This design was run with modified .lib files in place of the original ASAP7 PDK's. Gate delays, capacitances and power were changed (see the excerpt below), so these are not the results of the original ASAP7. The PDK's .lef, .gds and wire RC files are unchanged.

**src/rtl/regfile_dbg_pkg.sv**
```systemverilog
// Shared types and default sizes for the register-file debug sequencer.
package regfile_dbg_pkg;

  localparam int REG_SEL_W     = 5;
  localparam int REG_DATA_W    = 32;
  localparam int NUM_ARCH_REGS = 32;

  typedef enum logic [2:0] {
    IDLE,
    HALT,
    SETTLE,
    LOAD,
    SEND,
    RESUME
  } state_t;

endpackage

```
**src/rtl/regfile_dbg_ctrl.sv**
```systemverilog
// Debug sequencer: halts the core, lets writeback drain, walks the register
// file debug read port and streams each word over a valid/ready handshake.
module regfile_dbg_ctrl
  import regfile_dbg_pkg::*;
#(
  parameter int NUM_REGS   = NUM_ARCH_REGS,
  parameter int SEL_W      = REG_SEL_W,
  parameter int DATA_W     = REG_DATA_W,
  parameter int SETTLE_CYC = 2
) (
  input  logic              clk,
  input  logic              rst_n,
  input  logic              dump_req,
  input  logic              single_req,
  input  logic [SEL_W-1:0]  single_sel,
  output logic              clk_enable,
  output logic [SEL_W-1:0]  dbg_reg_sel,
  input  logic [DATA_W-1:0] dbg_reg_data,
  output logic              out_valid,
  input  logic              out_ready,
  output logic [DATA_W-1:0] out_data,
  output logic [SEL_W-1:0]  out_idx,
  output logic              out_last,
  output logic              busy,
  output logic              done
);

  localparam logic [SEL_W-1:0] LAST_IDX    = SEL_W'(NUM_REGS - 1);
  localparam logic [3:0]       SETTLE_LOAD = 4'(SETTLE_CYC - 1);

  state_t           state;
  logic [SEL_W-1:0] idx;
  logic [SEL_W-1:0] end_idx;
  logic [3:0]       settle_cnt;

  // Sequencer FSM; every output is a register so no input reaches an output
  // combinationally. dbg_reg_sel is updated on entry to LOAD so the register
  // file read data is already valid during the LOAD cycle.
  always_ff @(posedge clk or negedge rst_n) begin
    if (!rst_n) begin
      state       <= IDLE;
      idx         <= '0;
      end_idx     <= '0;
      settle_cnt  <= '0;
      clk_enable  <= 1'b1;
      dbg_reg_sel <= '0;
      out_valid   <= 1'b0;
      out_data    <= '0;
      out_idx     <= '0;
      out_last    <= 1'b0;
      busy        <= 1'b0;
      done        <= 1'b0;
    end else begin
      done <= 1'b0;
      unique case (state)
        IDLE: begin
          if (dump_req) begin
            idx        <= '0;
            end_idx    <= LAST_IDX;
            clk_enable <= 1'b0;
            busy       <= 1'b1;
            state      <= HALT;
          end else if (single_req) begin
            idx        <= single_sel;
            end_idx    <= single_sel;
            clk_enable <= 1'b0;
            busy       <= 1'b1;
            state      <= HALT;
          end
        end
        HALT: begin
          settle_cnt <= SETTLE_LOAD;
          state      <= SETTLE;
        end
        SETTLE: begin
          if (settle_cnt == '0) begin
            dbg_reg_sel <= idx;
            state       <= LOAD;
          end else begin
            settle_cnt <= settle_cnt - 4'd1;
          end
        end
        LOAD: begin
          out_data  <= dbg_reg_data;
          out_idx   <= idx;
          out_valid <= 1'b1;
          out_last  <= (idx == end_idx);
          state     <= SEND;
        end
        SEND: begin
          if (out_valid && out_ready) begin
            out_valid <= 1'b0;
            out_last  <= 1'b0;
            if (idx == end_idx) begin
              state <= RESUME;
            end else begin
              idx         <= idx + 1'b1;
              dbg_reg_sel <= idx + 1'b1;
              state       <= LOAD;
            end
          end
        end
        RESUME: begin
          clk_enable <= 1'b1;
          busy       <= 1'b0;
          done       <= 1'b1;
          state      <= IDLE;
        end
        default: state <= IDLE;
      endcase
    end
  end

endmodule

```
**config.mk**
```make
export PLATFORM = asap7
export DESIGN_NAME = regfile_dbg_ctrl
export DESIGN_NICKNAME = d
export VERILOG_FILES = /design/src/rtl/regfile_dbg_pkg.sv /design/src/rtl/regfile_dbg_ctrl.sv
export SDC_FILE = /design/constraint.sdc
export NUM_CORES = 1
export LEC_CHECK = 0
export ABC_AREA = 1
export BUFFER_PORTS_ARGS = -buffer_cell BUFx2_ASAP7_75t_R
export CAP_MARGIN = 20
export CORE_MARGIN = 1.2
export CORE_UTILIZATION = 50
export CORNER = TC
export DETAILED_ROUTE_END_ITERATION = 8
export HOLD_SLACK_MARGIN = 12.0
export PLACE_DENSITY = 0.85
export RECOVER_POWER = 25
export SYNTH_ARGS = -nofsm -noshare
export SYNTH_HDL_FRONTEND = slang
export SYNTH_SLANG_ARGS = --single-unit
export TC_NLDM_LIB_FILES = /design/modified/asap7sc7p5t_AO_RVT_TT_nldm_211120.lib /design/modified/asap7sc7p5t_INVBUF_RVT_TT_nldm_220122.lib /design/modified/asap7sc7p5t_OA_RVT_TT_nldm_211120.lib /design/modified/asap7sc7p5t_SIMPLE_RVT_TT_nldm_211120.lib /design/modified/asap7sc7p5t_SEQ_RVT_TT_nldm_220123.lib
```
**constraint.sdc**
```tcl
# times in ps, capacitances in fF
create_clock -name clk -period 530 [get_ports clk]
set_input_delay 26.5 -clock clk [delete_from_list [all_inputs] [get_ports clk]]
set_output_delay 26.5 -clock clk [all_outputs]
set_load 0.5 [all_outputs]
```
**asap7_excerpts/config.mk**
```make
# From asap7/config.mk (excerpt)
# The design's config.mk overrides what is set with ?=.
export DONT_USE_CELLS          = *x1p*_ASAP7* *xp*_ASAP7*
export DONT_USE_CELLS          += SDF* ICG*
export PLACE_DENSITY ?= 0.60
export MIN_ROUTING_LAYER       ?= M2
export MIN_CLK_ROUTING_LAYER   ?= M4
export MAX_ROUTING_LAYER       ?= M7
```
**asap7_excerpts/tech.lef**
```lef
# From asap7/lef/asap7_tech_1x_201209.lef (excerpt)
LAYER M1
  TYPE ROUTING ;
  DIRECTION VERTICAL ;
  PITCH 0.036 ;
  WIDTH 0.018 ;
END M1
LAYER M2
  TYPE ROUTING ;
  DIRECTION HORIZONTAL ;
  WIDTH 0.018 ;
  PITCH 0.045 0.036 ;
END M2
LAYER M3
  TYPE ROUTING ;
  DIRECTION VERTICAL ;
  PITCH 0.036 ;
  WIDTH 0.018 ;
END M3
LAYER M4
  TYPE ROUTING ;
  DIRECTION HORIZONTAL ;
  PITCH 0.048 ;
  WIDTH 0.024 ;
END M4
LAYER M5
  TYPE ROUTING ;
  DIRECTION VERTICAL ;
  PITCH 0.048 ;
  WIDTH 0.024 ;
END M5
LAYER M6
  TYPE ROUTING ;
  DIRECTION HORIZONTAL ;
  PITCH 0.064 ;
  WIDTH 0.032 ;
END M6
LAYER M7
  TYPE ROUTING ;
  DIRECTION VERTICAL ;
  PITCH 0.064 ;
  WIDTH 0.032 ;
  TYPE ROUTING ;
  DIRECTION VERTICAL ;
END M7
# From asap7/lef/asap7sc7p5t_28_R_1x_220121a.lef (excerpt)
SITE asap7sc7p5t
  CLASS CORE ;
  SIZE 0.054 BY 0.270 ;
END asap7sc7p5t
```
**asap7_excerpts/setRC.tcl**
```tcl
# From asap7/setRC.tcl (excerpt)
# kohm/um and fF/um, for estimates until the routed wires are extracted.
set_layer_rc -layer M2 -resistance 4.62311E-02 -capacitance 1.84542E-01
set_layer_rc -layer M3 -resistance 3.63251E-02 -capacitance 1.53955E-01
set_layer_rc -layer M4 -resistance 2.03083E-02 -capacitance 1.89434E-01
set_layer_rc -layer M5 -resistance 1.93005E-02 -capacitance 1.71593E-01
set_layer_rc -layer M6 -resistance 1.18619E-02 -capacitance 1.76146E-01
set_layer_rc -layer M7 -resistance 1.25311E-02 -capacitance 1.47030E-01
set_wire_rc -signal -resistance 3.23151E-02 -capacitance 1.73323E-01
set_wire_rc -clock -resistance 5.13971E-02 -capacitance 1.44549E-01
```
**asap7_excerpts/modified/cells.lib**
```liberty
/* Modified .lib (not the original ASAP7 values) */
/* Excerpt of the modified library that the flow read. Cells: for some kinds of gate, the type with
   the most instances after synthesis of run 1. Some cells of the worst setup path after synthesis
   of run 1 are included. Some of that path's arcs have their delay table, with only the index
   points near the path's slews and loads. The other tables are samples, cut to their first index
   points. All files have the units and conditions of the first. Everything else is left out. */
/* /design/modified/asap7sc7p5t_AO_RVT_TT_nldm_211120.lib (modified) */
library (asap7sc7p5t_AO_RVT_TT_nldm_211120) {
  delay_model : table_lookup;
  capacitive_load_unit (1,ff);
  leakage_power_unit : "1pW";
  time_unit : "1ps";
  voltage_unit : "1V";
  input_threshold_pct_fall : 50;
  input_threshold_pct_rise : 50;
  nom_voltage : 0.7;
  output_threshold_pct_fall : 50;
  output_threshold_pct_rise : 50;
  slew_lower_threshold_pct_fall : 10;
  slew_lower_threshold_pct_rise : 10;
  slew_upper_threshold_pct_fall : 90;
  slew_upper_threshold_pct_rise : 90;
  lu_table_template (delay_template_7x7_x1) {
    variable_1 : input_net_transition;
    variable_2 : total_output_net_capacitance;
  }
  power_lut_template (power_template_7x7_x1) {
    variable_1 : input_transition_time;
    variable_2 : total_output_net_capacitance;
  }
  cell (AO21x1_ASAP7_75t_R) {
    area : 0.08748;
    leakage_power () {
      value : 126.186;
    }
    pin (Y) {
      direction : output;
      function : "(A1 * A2) + (B)";
      max_capacitance : 46.08;
      internal_power () {
        related_pin : "B";
        when : "(!A1 * !A2)";
        rise_power (power_template_7x7_x1) {
          index_1 ("5, 10");
          index_2 ("0.72, 1.44, 2.88");
          values ( \
            "0.14049, 0.146125, 0.150739", \
            "0.134708, 0.140024, 0.144807" \
          );
        }
      }
    }
    pin (A1) {
      direction : input;
      capacitance : 0.567145;
    }
    pin (A2) {
      direction : input;
      capacitance : 0.58142;
    }
    pin (B) {
      direction : input;
      capacitance : 0.582152;
    }
  }
  cell (AOI21x1_ASAP7_75t_R) {
    area : 0.11664;
    pin (Y) {
      direction : output;
      function : "(!A1 * !B) + (!A2 * !B)";
      max_capacitance : 23.04;
      timing () {
        related_pin : "A2";
        timing_sense : negative_unate;
        timing_type : combinational;
        cell_fall (delay_template_7x7_x1) {
          index_1 ("20, 40");
          index_2 ("0.36, 0.72");
          values ( \
            "9.97389, 11.2938", \
            "12.6291, 14.2972" \
          );
        }
      }
    }
    pin (A1) {
      direction : input;
      capacitance : 1.13477;
    }
    pin (A2) {
      direction : input;
      capacitance : 0.982555;
    }
    pin (B) {
      direction : input;
      capacitance : 1.15706;
    }
  }
}
/* /design/modified/asap7sc7p5t_INVBUF_RVT_TT_nldm_220122.lib (modified) */
library (asap7sc7p5t_INVBUF_RVT_TT_nldm_211120) {
  lu_table_template (delay_template_7x7_x1) {
    variable_1 : input_net_transition;
    variable_2 : total_output_net_capacitance;
  }
  cell (BUFx2_ASAP7_75t_R) {
    area : 0.0729;
    leakage_power () {
      value : 166.44;
    }
    pin (Y) {
      direction : output;
      function : "A";
      max_capacitance : 92.16;
      timing () {
        related_pin : "A";
        timing_sense : positive_unate;
        timing_type : combinational;
        cell_rise (delay_template_7x7_x1) {
          index_1 ("5, 10");
          index_2 ("1.44, 2.88");
          values ( \
            "15.2538, 18.2403", \
            "16.855, 19.7787" \
          );
        }
      }
    }
    pin (A) {
      direction : input;
      capacitance : 0.448794;
    }
  }
  cell (INVx1_ASAP7_75t_R) {
    area : 0.04374;
    leakage_power () {
      value : 72.6455;
    }
    pin (Y) {
      direction : output;
      function : "!A";
      max_capacitance : 46.08;
      timing () {
        related_pin : "A";
        timing_sense : negative_unate;
        timing_type : combinational;
        cell_rise (delay_template_7x7_x1) {
          index_1 ("10, 20, 40");
          index_2 ("0.72, 1.44, 2.88");
          values ( \
            "7.74243, 10.3382, 15.4085", \
            "10.3179, 13.5891, 18.8365", \
            "13.964, 18.4218, 25.1301" \
          );
        }
      }
    }
    pin (A) {
      direction : input;
      capacitance : 0.570334;
    }
  }
}
/* /design/modified/asap7sc7p5t_OA_RVT_TT_nldm_211120.lib (modified) */
library (asap7sc7p5t_OA_RVT_TT_nldm_211120) {
  lu_table_template (delay_template_7x7_x1) {
    variable_1 : input_net_transition;
    variable_2 : total_output_net_capacitance;
  }
  cell (OAI21x1_ASAP7_75t_R) {
    area : 0.11664;
    leakage_power () {
      value : 155.494;
    }
    pin (Y) {
      direction : output;
      function : "(!A1 * !A2) + (!B)";
      max_capacitance : 46.08;
      timing () {
        related_pin : "A1";
        timing_sense : negative_unate;
        timing_type : combinational;
        cell_rise (delay_template_7x7_x1) {
          index_1 ("5, 10, 20");
          index_2 ("0.72, 1.44");
          values ( \
            "10.8482, 13.8405", \
            "12.441, 15.4634", \
            "15.745, 18.9242" \
          );
        }
      }
    }
    pin (A1) {
      direction : input;
      capacitance : 1.12352;
    }
    pin (A2) {
      direction : input;
      capacitance : 0.962022;
    }
    pin (B) {
      direction : input;
      capacitance : 1.2632;
    }
  }
}
/* /design/modified/asap7sc7p5t_SIMPLE_RVT_TT_nldm_211120.lib (modified) */
library (asap7sc7p5t_SIMPLE_RVT_TT_nldm_211120) {
  lu_table_template (delay_template_7x7_x1) {
    variable_1 : input_net_transition;
    variable_2 : total_output_net_capacitance;
  }
  power_lut_template (power_template_7x7_x1) {
    variable_1 : input_transition_time;
    variable_2 : total_output_net_capacitance;
  }
  cell (AND2x2_ASAP7_75t_R) {
    area : 0.08748;
    leakage_power () {
      value : 244.151;
    }
    pin (Y) {
      direction : output;
      function : "(A * B)";
      max_capacitance : 92.16;
      timing () {
        related_pin : "B";
        timing_sense : positive_unate;
        timing_type : combinational;
        cell_rise (delay_template_7x7_x1) {
          index_1 ("20, 40, 80, 160");
          index_2 ("2.88, 5.76");
          values ( \
            "31.8192, 39.0517", \
            "37.7797, 45.0954", \
            "45.5762, 52.948", \
            "56.0002, 63.4199" \
          );
        }
      }
    }
    pin (A) {
      direction : input;
      capacitance : 0.502659;
    }
    pin (B) {
      direction : input;
      capacitance : 0.547375;
    }
  }
  cell (AND3x1_ASAP7_75t_R) {
    area : 0.08748;
    pin (Y) {
      direction : output;
      function : "(A * B * C)";
      max_capacitance : 46.08;
      timing () {
        related_pin : "B";
        timing_sense : positive_unate;
        timing_type : combinational;
        cell_rise (delay_template_7x7_x1) {
          index_1 ("40, 80");
          index_2 ("1.44, 2.88, 5.76, 11.52");
          values ( \
            "39.216, 46.739, 60.4074, 86.7223", \
            "45.9584, 53.6225, 67.4967, 94.0784" \
          );
        }
      }
    }
    pin (A) {
      direction : input;
      capacitance : 0.613345;
    }
    pin (B) {
      direction : input;
      capacitance : 0.575136;
    }
    pin (C) {
      direction : input;
      capacitance : 0.574382;
    }
  }
  cell (NAND2x1_ASAP7_75t_R) {
    area : 0.08748;
    leakage_power () {
      value : 151.451;
    }
    pin (Y) {
      direction : output;
      function : "(!A) + (!B)";
      max_capacitance : 46.08;
    }
    pin (A) {
      direction : input;
      capacitance : 1.109;
    }
    pin (B) {
      direction : input;
      capacitance : 1.10917;
    }
  }
  cell (NAND2x2_ASAP7_75t_R) {
    area : 0.1458;
    pin (Y) {
      direction : output;
      function : "(!A) + (!B)";
      max_capacitance : 92.16;
      timing () {
        related_pin : "A";
        timing_sense : negative_unate;
        timing_type : combinational;
        cell_rise (delay_template_7x7_x1) {
          index_1 ("20, 40");
          index_2 ("5.76, 11.52");
          values ( \
            "26.4988, 38.9313", \
            "34.653, 47.2163" \
          );
        }
      }
    }
    pin (A) {
      direction : input;
      capacitance : 2.1527;
    }
    pin (B) {
      direction : input;
      capacitance : 2.28426;
    }
  }
  cell (NOR2x1_ASAP7_75t_R) {
    area : 0.08748;
    leakage_power () {
      value : 82.8834;
    }
    pin (Y) {
      direction : output;
      function : "(!A * !B)";
      max_capacitance : 46.08;
      timing () {
        related_pin : "A";
        timing_sense : negative_unate;
        timing_type : combinational;
        cell_rise (delay_template_7x7_x1) {
          index_1 ("5, 10, 20");
          index_2 ("0.72, 1.44, 2.88");
          values ( \
            "7.31197, 9.52236, 13.8769", \
            "8.49657, 10.7244, 15.1015", \
            "10.3774, 12.8564, 17.257" \
          );
        }
      }
      internal_power () {
        related_pin : "B";
        rise_power (power_template_7x7_x1) {
          index_1 ("5, 10");
          index_2 ("0.72, 1.44, 2.88");
          values ( \
            "0.244047, 0.24883, 0.252266", \
            "0.23631, 0.243669, 0.245711" \
          );
        }
      }
    }
    pin (A) {
      direction : input;
      capacitance : 1.16158;
    }
    pin (B) {
      direction : input;
      capacitance : 1.17993;
    }
  }
  cell (TIEHIx1_ASAP7_75t_R) {
    area : 0.04374;
    leakage_power () {
      value : 1.08727;
    }
    pin (H) {
      direction : output;
      function : "1";
    }
  }
  cell (XOR2x2_ASAP7_75t_R) {
    area : 0.16038;
    leakage_power () {
      value : 184.257;
    }
    pin (Y) {
      direction : output;
      function : "(A * !B) + (!A * B)";
      max_capacitance : 92.16;
      timing () {
        related_pin : "A";
        timing_sense : positive_unate;
        timing_type : combinational;
        when : "!B";
        cell_rise (delay_template_7x7_x1) {
          index_1 ("5, 10");
          index_2 ("1.44, 2.88");
          values ( \
            "19.9337, 23.3144", \
            "20.9776, 24.3559" \
          );
        }
      }
    }
    pin (A) {
      direction : input;
      capacitance : 0.819545;
    }
    pin (B) {
      direction : input;
      capacitance : 0.865108;
    }
  }
}
/* /design/modified/asap7sc7p5t_SEQ_RVT_TT_nldm_220123.lib (modified) */
library (asap7sc7p5t_SEQ_RVT_TT_nldm_220123) {
  lu_table_template (delay_template_7x7) {
    variable_1 : input_net_transition;
    variable_2 : total_output_net_capacitance;
  }
  power_lut_template (passive_power_template_7x1) {
    variable_1 : input_transition_time;
  }
  cell (DFFASRHQNx1_ASAP7_75t_R) {
    area : 0.37908;
    leakage_power () {
      value : 251.043;
    }
    pin (QN) {
      direction : output;
      function : "IQN";
      max_capacitance : 46.08;
      timing () {
        related_pin : "CLK";
        timing_sense : non_unate;
        timing_type : rising_edge;
        cell_fall (delay_template_7x7) {
          index_1 ("5, 10");
          index_2 ("1.44, 2.88, 5.76, 11.52");
          values ( \
            "52.3197, 60.4945, 72.5808, 92.034", \
            "53.8721, 62.0509, 74.1371, 93.5946" \
          );
        }
      }
    }
    pin (CLK) {
      direction : input;
      capacitance : 0.444383;
      internal_power () {
        when : "(!D * !RESETN * !SETN * !QN)";
        rise_power (passive_power_template_7x1) {
          index_1 ("5, 10, 20");
          values ( \
            "0.448584, 0.443701, 0.435503" \
          );
        }
      }
    }
    pin (D) {
      direction : input;
      capacitance : 0.539212;
    }
    pin (RESETN) {
      direction : input;
      capacitance : 0.710198;
    }
    pin (SETN) {
      direction : input;
      capacitance : 1.03627;
    }
    ff (IQN,IQNN) {
      clear : "!SETN";
      clocked_on : "CLK";
      next_state : "!D";
      preset : "!RESETN";
    }
  }
}
```
(results with the modified .lib)
; Word level (Yosys, flattened, before mapping)
; Cells that the tools add are included.
[totals]
romBits = 0
in_bits = 42
ram_bits = 0
elab_cells = 67
memories = 0
latchBits = 0
register_bits = 64
[classes]
n_mux = 26
multipliers = 0
shifts = 0
n_eq_ne = 11
order_cmp = 0
bitwise = 0
n_reduce_logical = 16
add_sub_neg = 2
div_mod_pow = 0
[ops]
columns = operator, count
row1 = $mux W5, 6
row2 = $pmux W5 S2, 2
row3 = $mux W3, 5
row4 = $pmux W3 S5, 1
row5 = $reduce_bool A2 Y1, 6
row6 = $ne A2 B2 Y1 const B, 4
row7 = $pmux W1 S2, 4
row8 = $pmux W4 S2, 1
row9 = $reduce_and A2 Y1, 4
row10 = $reduce_and A4 Y1, 2
row11 = $eq A3 B2 Y1 const B, 2
row12 = $eq A3 B3 Y1 const B, 2
row13 = $mux W1, 6
row14 = $add A5 B1 Y5 const B, 1
row15 = $eq A5 B5 Y1, 1
row16 = $logic_not A4 Y1, 1
row17 = $mux W4, 1
row18 = $sub A4 B1 Y4 const B, 1
row19 = $eq A3 B1 Y1 const B, 1
row20 = $logic_not A3 Y1, 1
row21 = $ne A3 B3 Y1 const B, 1
row22 = $reduce_and A3 Y1, 1
row23 = $logic_and A1 B1 Y1, 1

; Depth between registers and ports, before layout
; Gate-level depths: netlist of run 1.
[depth]
depth_word = 4
depth_mapped = 9

; Least setup slack after synthesis of run 1
; No wires, ideal clock.
[synth_path]
path_kind = reg-to-reg
start = register state[0]
end = register settle_cnt[1]
arrival_time_ps = 221.2
stages_incl_launch_ff = 6
period_less_slack_ps = 238.1
setup_slack_ps = 291.9
path_buffers = 0
setup_time_ps = 16.8
required_ps = 513.2
path_cell_list = DFFASRHQNx1 -> NAND2x2 -> AND3x1 -> AND2x2 -> AOI21x1 -> INVx1
[synth_via]
elab_chain_cells = 3
elab_cells_between_ends = 6
[synth_rtl]
columns = item, line
row1 = "start, declared", regfile_dbg_ctrl.sv:31  ; state_t state;
row2 = "start signal, assigned", regfile_dbg_ctrl.sv:41  ; state <= IDLE;
row3 = "start signal, assigned", regfile_dbg_ctrl.sv:62  ; state <= HALT;
row4 = "start signal, assigned", regfile_dbg_ctrl.sv:68  ; state <= HALT;
row5 = $eq A3 B2 Y1 or $eq A3 B1 Y1 (tied branches), regfile_dbg_ctrl.sv:55  ; unique case (state)
row6 = $ne A2 B2 Y1 (no line) or $reduce_bool A2 Y1 (tied branches), n/a
row7 = $reduce_and A2 Y1 (no line), n/a
row8 = "end signal, assigned", regfile_dbg_ctrl.sv:80  ; settle_cnt <= settle_cnt - 4'd1;
row9 = "end, declared", regfile_dbg_ctrl.sv:34  ; logic [3:0] settle_cnt;
; Parallel ways exist; a longest one is shown, timed or not.
; A chain may end at the register's enable or synchronous reset.

; Worst setup path after layout of run 1
[layout_path]
start = register state[2]
end = register out_data[26]
[layout_via]
elab_chain_cells = 1
[layout_rtl]
columns = item, line
row1 = $eq A3 B2 Y1, regfile_dbg_ctrl.sv:55
row2 = "end signal, assigned", regfile_dbg_ctrl.sv:84  ; out_data <= dbg_reg_data;
row3 = "end, declared", regfile_dbg_ctrl.sv:21  ; output logic [DATA_W-1:0] out_data,
; No other way between the ends.

; Use of the excerpt's cells after synthesis of run 1
[synth_cells_by_type]
columns = cell, count, area_um2
row1 = INVx1, 75, 3.280
row2 = NOR2x1, 70, 6.124
row3 = DFFASRHQNx1, 64, 24.261
row4 = AO21x1, 50, 4.374
row5 = AOI21x1, 17, 1.983
row6 = BUFx2, 13, 0.948
row7 = OAI21x1, 12, 1.400
row8 = XOR2x2, 8, 1.283
row9 = AND2x2, 5, 0.437
row10 = AND3x1, 4, 0.350
row11 = NAND2x1, 4, 0.350
row12 = NAND2x2, 2, 0.292
row13 = TIEHIx1, 1, 0.044
row14 = other types (15), 36, 5.293
row15 = total, 361, 50.418

; Worst setup path after synthesis of run 1, arc by arc
; No wires, ideal clock.
[synth_path_start]
path_kind = reg-to-reg
launch_clk_at_ps = 0.0
[synth_arcs]
columns = cell, arc, edge_in_out, input_slew_ps, fanout, output_load_fF, arc_delay_ps
row1 = DFFASRHQNx1, CLK->QN, rise->fall, 0.0, 3, 3.80, 62.8
row2 = NAND2x2, A->Y, fall->rise, 39.6, 5, 8.56, 40.6
row3 = AND3x1, B->Y, rise->rise, 52.6, 5, 4.79, 58.0
row4 = AND2x2, B->Y, rise->rise, 54.6, 3, 3.03, 41.0
row5 = AOI21x1, A2->Y, rise->fall, 22.6, 1, 0.57, 11.1
row6 = INVx1, A->Y, fall->rise, 12.6, 1, 0.54, 7.7
[synth_path_end]
arrival_time_ps = 221.3
required_ps = 513.2
setup_slack_ps = 291.9

(results with the modified .lib)
==> results of run 1 <==
## per-layer routing
metal | up-vias | wire [um]
M7 | - | 0
M6 | 0 | 0
M5 | 0 | 29
M4 | 33 | 151
M3 | 271 | 495
M2 | 2010 | 357
M1 | 1466 | -
## cells by family (layout without fill, tap and decap cells)
family          count (synthesis)  after routing  synth area share
simple gates                  101            101             0.208
buf+inv                        95            253            0.0995
compound gates                 90             90             0.178
flops                          64             64             0.481
xor+xnor                       10             10            0.0318
other cells                     1             64          0.000868
## flip-flops by register name, indices dropped and copies added (netlist names)
register and flops:
out_valid 1, out_data 32, end_idx 5, out_last 1, busy 1, state 3, done 1, settle_cnt 4
clk_enable 1, idx 5, dbg_reg_sel 5, out_idx 5
## tightest hold or removal path, stage by stage
cell and delay, ps:
BUFx2 13, BUFx2 15, BUFx2 15, AO21x1 20
## through the flow
stage | worst slack [ps] | power, uW | std cells | hold slack [ps]
6_report | 225 | 1080 | 654 | 16.4
5_1_grt | 215 | 1110 | 654 | 12.8
4_1_cts | 236 | 1070 | 652 | 13.0
3_5_place_dp | 239 | 973 | 569 | 50.9
3_3_place_gp | 242 | 964 | 569 | 50.8
2_1_floorplan | 292 | 875 | 424 | 2.50
## layout by cell type (no fill, tap or decap), types with 8 or more instances in the layout
master	netlist	routed
INVx1	75	75
BUFx2	13	166
AOI21x1	17	17
TIEHIx1	1	64
AO21x1	50	50
NOR2x1	70	70
XOR2x2	8	8
OAI21x1	12	12
OA21x2	9	9
DFFASRHQNx1	64	64
NOR3x1	10	10
## layout make-up
cell class / count / area share
repair buffers: 158 / 0.174
flip-flops and latches: 64 / 0.364
clock inverters: 6 / 0.00787
clock buffers: 10 / 0.0116
well taps: 72 / 0.0315
multi-input cells: 201 / 0.316
tie cells: 64 / 0.0420
inverters: 79 / 0.0535
## power by group through the flow
stage               registers (uW)  logic [uW]  clock network, uW
floorplan                      447         427                  0
global placement               466         498                  0
detailed placement             467         505                  0
CTS                            459         518               97.1
global route                   464         545                101
finish                         460         520               96.0
## worst max path at each step
stage / slack [ps] / to / from
floorplan: 292 / settle_cnt[1] / state[0]
global route: 215 / out_data[26] / state[2]
CTS: 236 / out_data[23] / state[2]
detailed placement: 239 / out_data[27] / state[2]
global placement: 242 / out_data[20] / state[2]
finish: 225 / out_data[26] / state[2]
==> metrics, run 1 <==
status=finished clean; Final #Nets=between 600 and 700; largest cells by area after synthesis=DFFASRHQNx1 (48%), NOR2x1 (12%), AO21x1 (8.7%), INVx1 (6.5%), AOI21x1 (3.9%); fraction of layout cells with a size suffix above 1=0.357; Die Y=12.4 um; area of the multi-input gates=21.1 um2; Reg power frac=0.428; CP Max Fanout=59; sequential element share of the synthesized area=0.481; synthesized area=50.4 um2; critical path endpoint category=flop; Setup CP Type=reg -> reg; Antenna Cells=0; CTS tree=built; Reg clk slew, reported paths=34 ps; mean area per synthesized cell=0.140 um2; combinational share of power=0.483; CP Launch Type=flop; Syn. warnings=1; r2r setup slk=225 ps; Top Usage Layer GRT=M2; Clock Latency Late Sink=55 ps; delay-heaviest family, CP=buffers and inverters; # fillers=approximately 440; M4 Usage GRT=0.0314; final wirelength=1030 um; detailed-route DRC error count=0; Setup Skew=6.41 ps; clock network power share=0.089; die width=12.4 um; Final Max Tran Viols=0; hold_sp=dbg_reg_data[15]; Yosys top cell area share=0.481; CTS buffer count=9; RR Startpoint=state[2]; Final setup viols=0; Power Density=16100 nW/um2; max cap viols=0; GR Util M2=0.194; Antenna Nets Post-Route=0; Worst-Margin Slew=~230 ps; Leak=between 0.04 and 0.05 uW; slowest CP cell=DFFASRHQNx1; critical path depth=4; Sw Pwr=358 uW; Yosys top cell by area=DFFASRHQNx1; CP required=567 ps; worst path buffer plus inverter count=2; Post-synth ARST share=1.00; standard-cell rows=36; top cells by count, synth=INVx1 (75), NOR2x1 (70), DFFASRHQNx1 (64); routed via count=between 3000 and 4000; Hold Crit Endpoint=out_data[15]; via/cell ratio=5.78; first-pass GRT wire length=1700 um; crit path DAT=342 ps; M3 global-route usage=0.168; grt total ovfl=0; Post-DP Area=60.4 um2; Seq. cell area=24.3 um2; clock sinks=64; Final Hold Violating Endpoints=0; Iter 0 DRT Violations=121; Initial Utilization=0.519; Synth cell types=28; vias in the first global route=3604; CP max stage delay=a little over 80 ps; post-route cell area=around 67 um2; unrepaired setup endpoints after global routing=no; # IOs=89; Post-Synthesis Cells=between 300 and 400; most frequent cell after synthesis=INVx1; routability cong.=0.549; post-CTS setup buffer count=0; Hold Path Class=in -> reg; Pre-antenna DRT Iters=3; Hold-fix buffers, CTS=67; count of input and output buffers=about 90; ys flop type=DFFASRHQNx1; Max transition margin=0.270; period utilisation layout=0.576; largest net degree at the start of global routing=65; PostCTS Resize Cnt=0; cell internal pwr=717 uW; Core Region=between 90 and 100 um2; worst-path cell chain=INVx3, NOR2x1, BUFx6f, AO21x1; post-detail-place hpwl=~730 um; WL/cell=1.58 um; clk root buf=BUFx2; fin crit period=305 ps; Fmax=3280 MHz; H-tree Lvls=3; worst hold stages=4; reg2reg path depth=4; Die Area=155 um2; Peak VDD IR=5.73 mV; setup_tns=0 ps; area grow syn2layout=32.3%; global-route usage over all layers=0.0843; sw frac=0.333; FF-to-FF End=out_data[26]; fin util=0.687; Clock Tree Buf Depth=2; #FFs+latches synth=64
Power figures use the tool's default switching activity.
==> run 2, diff against run 1 <==
Clock period 530 ps to 320 ps, I/O delays scaled along.
(results with the modified .lib)
==> metrics, run 2 (synthesis results as in run 1) <==
crit path DAT=314 ps (was 342 ps); max reg flops=32 (unchanged); max cap viols=0 (unchanged); FF-to-FF End=idx[0] (was out_data[26]); Initial Utilization=0.519 (unchanged); standard-cell rows=36 (unchanged); largest net degree at the start of global routing=41 (was 65); CTS tree=built (unchanged); hold_sp=dbg_reg_data[22] (was dbg_reg_data[15]); Die Area=155 um2 (unchanged); status=finished clean (unchanged); count of input and output buffers=88 (unchanged); Iter 0 DRT Violations=113 (was 121); setup_tns=0 ps (unchanged); most common cell after layout, fill and taps aside=BUFx2 (unchanged); Clock Latency Late Sink=54 ps (was 55 ps); Clock Tree Buf Depth=2 (unchanged); Max transition margin=0.591 (was 0.270); Setup Skew=5.33 ps (was 6.41 ps); CP required=359 ps (was 567 ps); detailed-route DRC error count=0 (unchanged); Fmax=3650 MHz (was 3280 MHz); vias in the first global route=3985 (was 3604); post-detail-place hpwl=757 um (was 734 um); global-route usage over all layers=0.0971 (was 0.0843); Final Hold Violating Endpoints=0 (unchanged); via/cell ratio=5.84 (was 5.78); unrepaired setup endpoints after global routing=no (unchanged); placed cells=572 (was 569); Setup CP Type=reg -> reg (unchanged); CP Max Fanout=15 (was 59); clock sinks=64 (unchanged); critical path endpoint category=flop (unchanged); Most flops, register=out_data (unchanged); Final setup viols=0 (unchanged); fin crit period=274 ps (was 305 ps); Hold Path Class=in -> reg (unchanged); Antenna Nets Post-Route=0 (unchanged); H-tree Lvls=3 (unchanged); M4 wire len=155 um (was 151 um); CTS buffer count=9 (unchanged); WL/cell=1.71 um (was 1.58 um); Die Y=12.4 um (unchanged); # IOs=89 (unchanged); Core Region=97.1 um2 (unchanged); Power Density=27500 nW/um2 (was 16100 nW/um2); Pre-antenna DRT Iters=3 (unchanged); Final #Nets=666 (was 619); CP Launch Type=flop (unchanged); Antenna Cells=0 (unchanged); Final Max Tran Viols=0 (unchanged); clk root buf=BUFx2 (unchanged); Peak VDD IR=10.7 mV (was 5.73 mV); fraction of layout cells with a size suffix above 1=0.405 (was 0.357); PostCTS Resize Cnt=0 (unchanged); Worst-Margin Slew=131 ps (was 234 ps); Reg clk slew, reported paths=34 ps (about the same); die width=12.4 um (unchanged); # fillers=403 (was 438); routed via count=4091 (was 3780); grt total ovfl=0 (unchanged); RR Startpoint=state[1] (was state[2]); area grow syn2layout=39.2% (was 32.3%); total design power=1930 uW (was 1080 uW); first-pass GRT wire length=1920 um (was 1700 um); commonest non-fill, non-tap cells in the layout=BUFx2 (211), INVx1 (75), NOR2x1 (70) (was BUFx2 (166), INVx1 (75), NOR2x1 (70)); r2r setup slk=46 ps (was 225 ps); final wirelength=1200 um (was 1030 um); M3 wire length=602 um (was 495 um); reg2reg path depth=8 (was 4); Leak=0.0501 uW (was 0.0455 uW); worst hold stages=5 (was 4); Hold Crit Endpoint=out_data[22] (was out_data[15]); fin cells=701 (was 654); period utilisation layout=0.857 (was 0.576); routability cong.=0.567 (was 0.549); WL M2=400 um (was 357 um)
## run 2: cell types whose count changed in the layout (fill, tap and decap cells not counted), sizes merged
cell and delta:
BUF +47
## run 2: layer usage
metal  share of wire  up-vias  track usage
M1                 -     1560            -
M2              0.33     2175        0.210
M3              0.50      316        0.206
M4              0.13       40       0.0278
M5             0.033        0       0.0292
M6                 0        0            0
M7                 0        -            0
## run 2: how the worst max path moves through the flow
stage,slack [ps],cells past startpoint,start,to
global placement,64,8,state[1],idx[0]
finish,46,8,state[1],idx[0]
floorplan,82,5,state[0],settle_cnt[1]
global route,39,8,state[1],idx[0]
CTS,50,8,state[1],idx[0]
detailed placement,56,8,state[1],idx[0]
## run 2: repair_timing
item                                   in CTS  in global routing
setup buffers                               0                  0
endpoints found under the hold margin      75                  0
hold buffers                              113                  0
## run 2: cell type report
| class | count | area, um2 | area share |
|---|---|---|---|
| Clock buffer | 10 | 0.773 | 0.0110 |
| Clock inverter | 6 | 0.525 | 0.00748 |
| Inverter | 79 | 3.57 | 0.0509 |
| Multi-Input combinational cell | 201 | 21.1 | 0.301 |
| Sequential cell | 64 | 24.3 | 0.346 |
| Tap cell | 72 | 2.10 | 0.0299 |
| Tie cell | 64 | 2.80 | 0.0399 |
| Timing Repair Buffer | 205 | 15.0 | 0.214 |
## run 2: per-stage QoR
step	hold slack, ps	setup WS (ps)	instance area, um2	utilization
after floorplan	-8.00	81.9	53.2	-
after global placement	40.2	63.8	60.7	0.625
after detailed placement	40.5	56.1	60.7	0.625
after CTS	18.3	50.1	70.2	0.723
after global routing	15.9	39.2	70.2	0.723
final	19.6	45.7	70.2	0.723
## run 2: worst max-delay path: stages (launching register included)
cell and delay [ps]:
DFFASRHQNx1 82, NAND2x2 45, NOR2x2 31, INVx4 30, NAND2x1 16, OA21x2 21
INVx1 9, NOR2x1 10, NOR2x1 9
## run 2: where the power goes
| group | switching (uW) | leakage, uW | internal, uW |
|---|---|---|---|
| clock | 91.9 | 0.00179 | 68.5 |
| combinational | 434 | 0.0388 | 573 |
| sequential | 106 | 0.00955 | 658 |
==> run 3, diff against run 2 <==
Settings changed: CORE_MARGIN 1.2 to 0.75, SETUP_SLACK_MARGIN set to 50.0.
Clock period 320 ps to 280 ps, I/O delays scaled along.
(results with the modified .lib)
==> metrics, run 3 (synthesis results as in run 1) <==
placed cells=578 (was 572); critical path endpoint category=flop (unchanged); Reg power frac=0.372 (was 0.396); H-tree Lvls=3 (unchanged); sw frac=0.324 (was 0.327); routed via count=4280 (was 4091); area grow syn2layout=48.7% (was 39.2%); worst slack at placement=26.4 ps (was 56.1 ps); # IOs=89 (unchanged); cell internal pwr=1550 uW (was 1300 uW); Die Y=11.5 um (was 12.4 um); post-detail-place hpwl=694 um (was 757 um); CTS tree=built (unchanged); CP Max Fanout=8 (was 15); Hold Path Class=in -> reg (unchanged); Peak VDD IR=11.3 mV (was 10.7 mV); Most flops, register=out_data (unchanged); max cap viols=0 (unchanged); Reg clk slew, reported paths=35 ps (was 34 ps); Clock Tree Buf Depth=2 (unchanged); clock sinks=64 (unchanged); vias in the first global route=4017 (was 3985); Leak=0.0594 uW (was 0.0501 uW); Final setup viols=0 (unchanged); global-route usage over all layers=0.112 (was 0.0971); Setup Skew=6.55 ps (was 5.33 ps); Antenna Nets Post-Route=0 (unchanged); Die Area=133 um2 (was 155 um2); WL/cell=1.66 um (was 1.71 um); Pre-antenna DRT Iters=4 (was 3); commonest non-fill, non-tap cells in the layout=BUFx2 (212), INVx1 (72), NOR2x1 (67) (was BUFx2 (211), INVx1 (75), NOR2x1 (70)); setup_tns=0 ps (unchanged); die width=11.5 um (was 12.4 um); fraction of layout cells with a size suffix above 1=0.453 (was 0.405); Final #Nets=699 (was 666); Iter 0 DRT Violations=68 (was 113); total design power=2290 uW (was 1930 uW); Initial Utilization=0.519 (unchanged); CTS buffer count=9 (unchanged); combinational share of power=0.549 (was 0.521); unrepaired setup endpoints after global routing=yes (was no); Antenna Cells=0 (unchanged); standard-cell rows=36 (unchanged); post-route cell area=75.0 um2 (was 70.2 um2); Sw Pwr=742 uW (was 632 uW); Post-DP Area=61.3 um2 (was 60.7 um2); clock network power share=0.079 (was 0.083); crit path DAT=289 ps (was 314 ps); Max transition margin=0.673 (was 0.591); max reg flops=32 (unchanged); Final Hold Violating Endpoints=0 (unchanged); largest net degree at the start of global routing=41 (unchanged); fin cells=734 (was 701); Core Region=97.1 um2 (unchanged); most common cell after layout, fill and taps aside=BUFx2 (unchanged); Clock Latency Late Sink=55 ps (was 54 ps); Fmax=4160 MHz (was 3650 MHz); count of input and output buffers=88 (unchanged); status=finished clean (unchanged); Worst-Margin Slew=105 ps (was 131 ps); Power Density=30500 nW/um2 (was 27500 nW/um2); clk root buf=BUFx2 (unchanged); detailed-route DRC error count=0 (unchanged); period utilisation layout=0.859 (was 0.857); fin crit period=240 ps (was 274 ps); grt total ovfl=0 (unchanged); Setup CP Type=reg -> reg (unchanged); Final Max Tran Viols=0 (unchanged); via/cell ratio=5.83 (was 5.84); CP required=328 ps (was 359 ps); first-pass GRT wire length=1940 um (was 1920 um); final wirelength=1220 um (was 1200 um); routability cong.=0.568 (was 0.567); post-route worst setup slack=39.5 ps (was 45.7 ps); CP Launch Type=flop (unchanged)
==> run 3: cell types whose count changed in the layout (fill, tap and decap cells not counted), moves of 3 or more <==
cell,previous run,this run
NOR3x2,2,5
INVx1,75,72
NOR2x2,1,4
BUFx3,2,21
NOR2x1,70,67
INVx2,1,4
BUFx6f,1,10
NOR3x1,10,7
==> run 3: timing repair <==
item                                   4_1_cts  5_1_grt
setup endpoints to repair                   51       52
gates cloned                                 1        0
setup buffers                               21        5
hold buffers                               109        4
endpoints found under the hold margin       62        4
pin swaps                                    9        4
gates resized for setup                     13       13
==> run 3: stage by stage <==
stage	util	hold slack, ps
after floorplan	-	-10.0
after global placement	0.631	30.0
after detailed placement	0.631	30.8
after CTS	0.759	12.4
after global routing	0.772	13.9
final	0.772	18.2
==> run 3: power by group through the flow <==
stage	combinational [uW]	sequential (uW)	clock [uW]
6_report	1260	851	181
5_1_grt	1300	857	191
4_1_cts	1190	847	182
3_5_place_dp	1010	869	0
3_3_place_gp	996	866	0
2_1_floorplan	811	847	0
==> run 3: area by class of cell <==
type | count | area [um2]
flip-flops and latches | 64 | 24.3
fillers | 371 | 22.1
multi-input cells | 201 | 22.0
repair buffers | 237 | 18.7
inverters | 79 | 3.65
tie cells | 64 | 2.80
well taps | 72 | 2.10
clock buffers | 10 | 0.773
clock inverters | 6 | 0.525
repair inverters | 1 | 0.102
==> run 3: routing by layer <==
metal	vias up	wire, um	share of wire	track usage
M1	1623	-	-	-
M2	2287	397	0.32	0.246
M3	325	655	0.54	0.244
M4	45	137	0.11	0.0275
M5	0	31	0.025	0.0295
M6	0	0	0	0
M7	-	0	0	0
==> run 3: worst paths after layout <==
path,cells after the start,startpoint,slack [ps],to
max,8,state[1],40,idx[1]
min,5,dbg_reg_data[13],18,out_data[13]
max reg2reg,8,state[1],40,idx[1]
min reg2reg,1,settle_cnt[3],56,settle_cnt[3]
max in group asynchronous,5,rst_n,208,clk_enable
min in group asynchronous,5,rst_n,27,out_last
==> run 3: worst max-delay path: stages, from the launching register on <==
cell and delay [ps]:
DFFASRHQNx1 79, NAND2x2 36, NOR2x2 29, INVx6 18, BUFx6f 18, NOR2x1 6
AO21x1 25, NOR2x1 11, NOR2x1 7
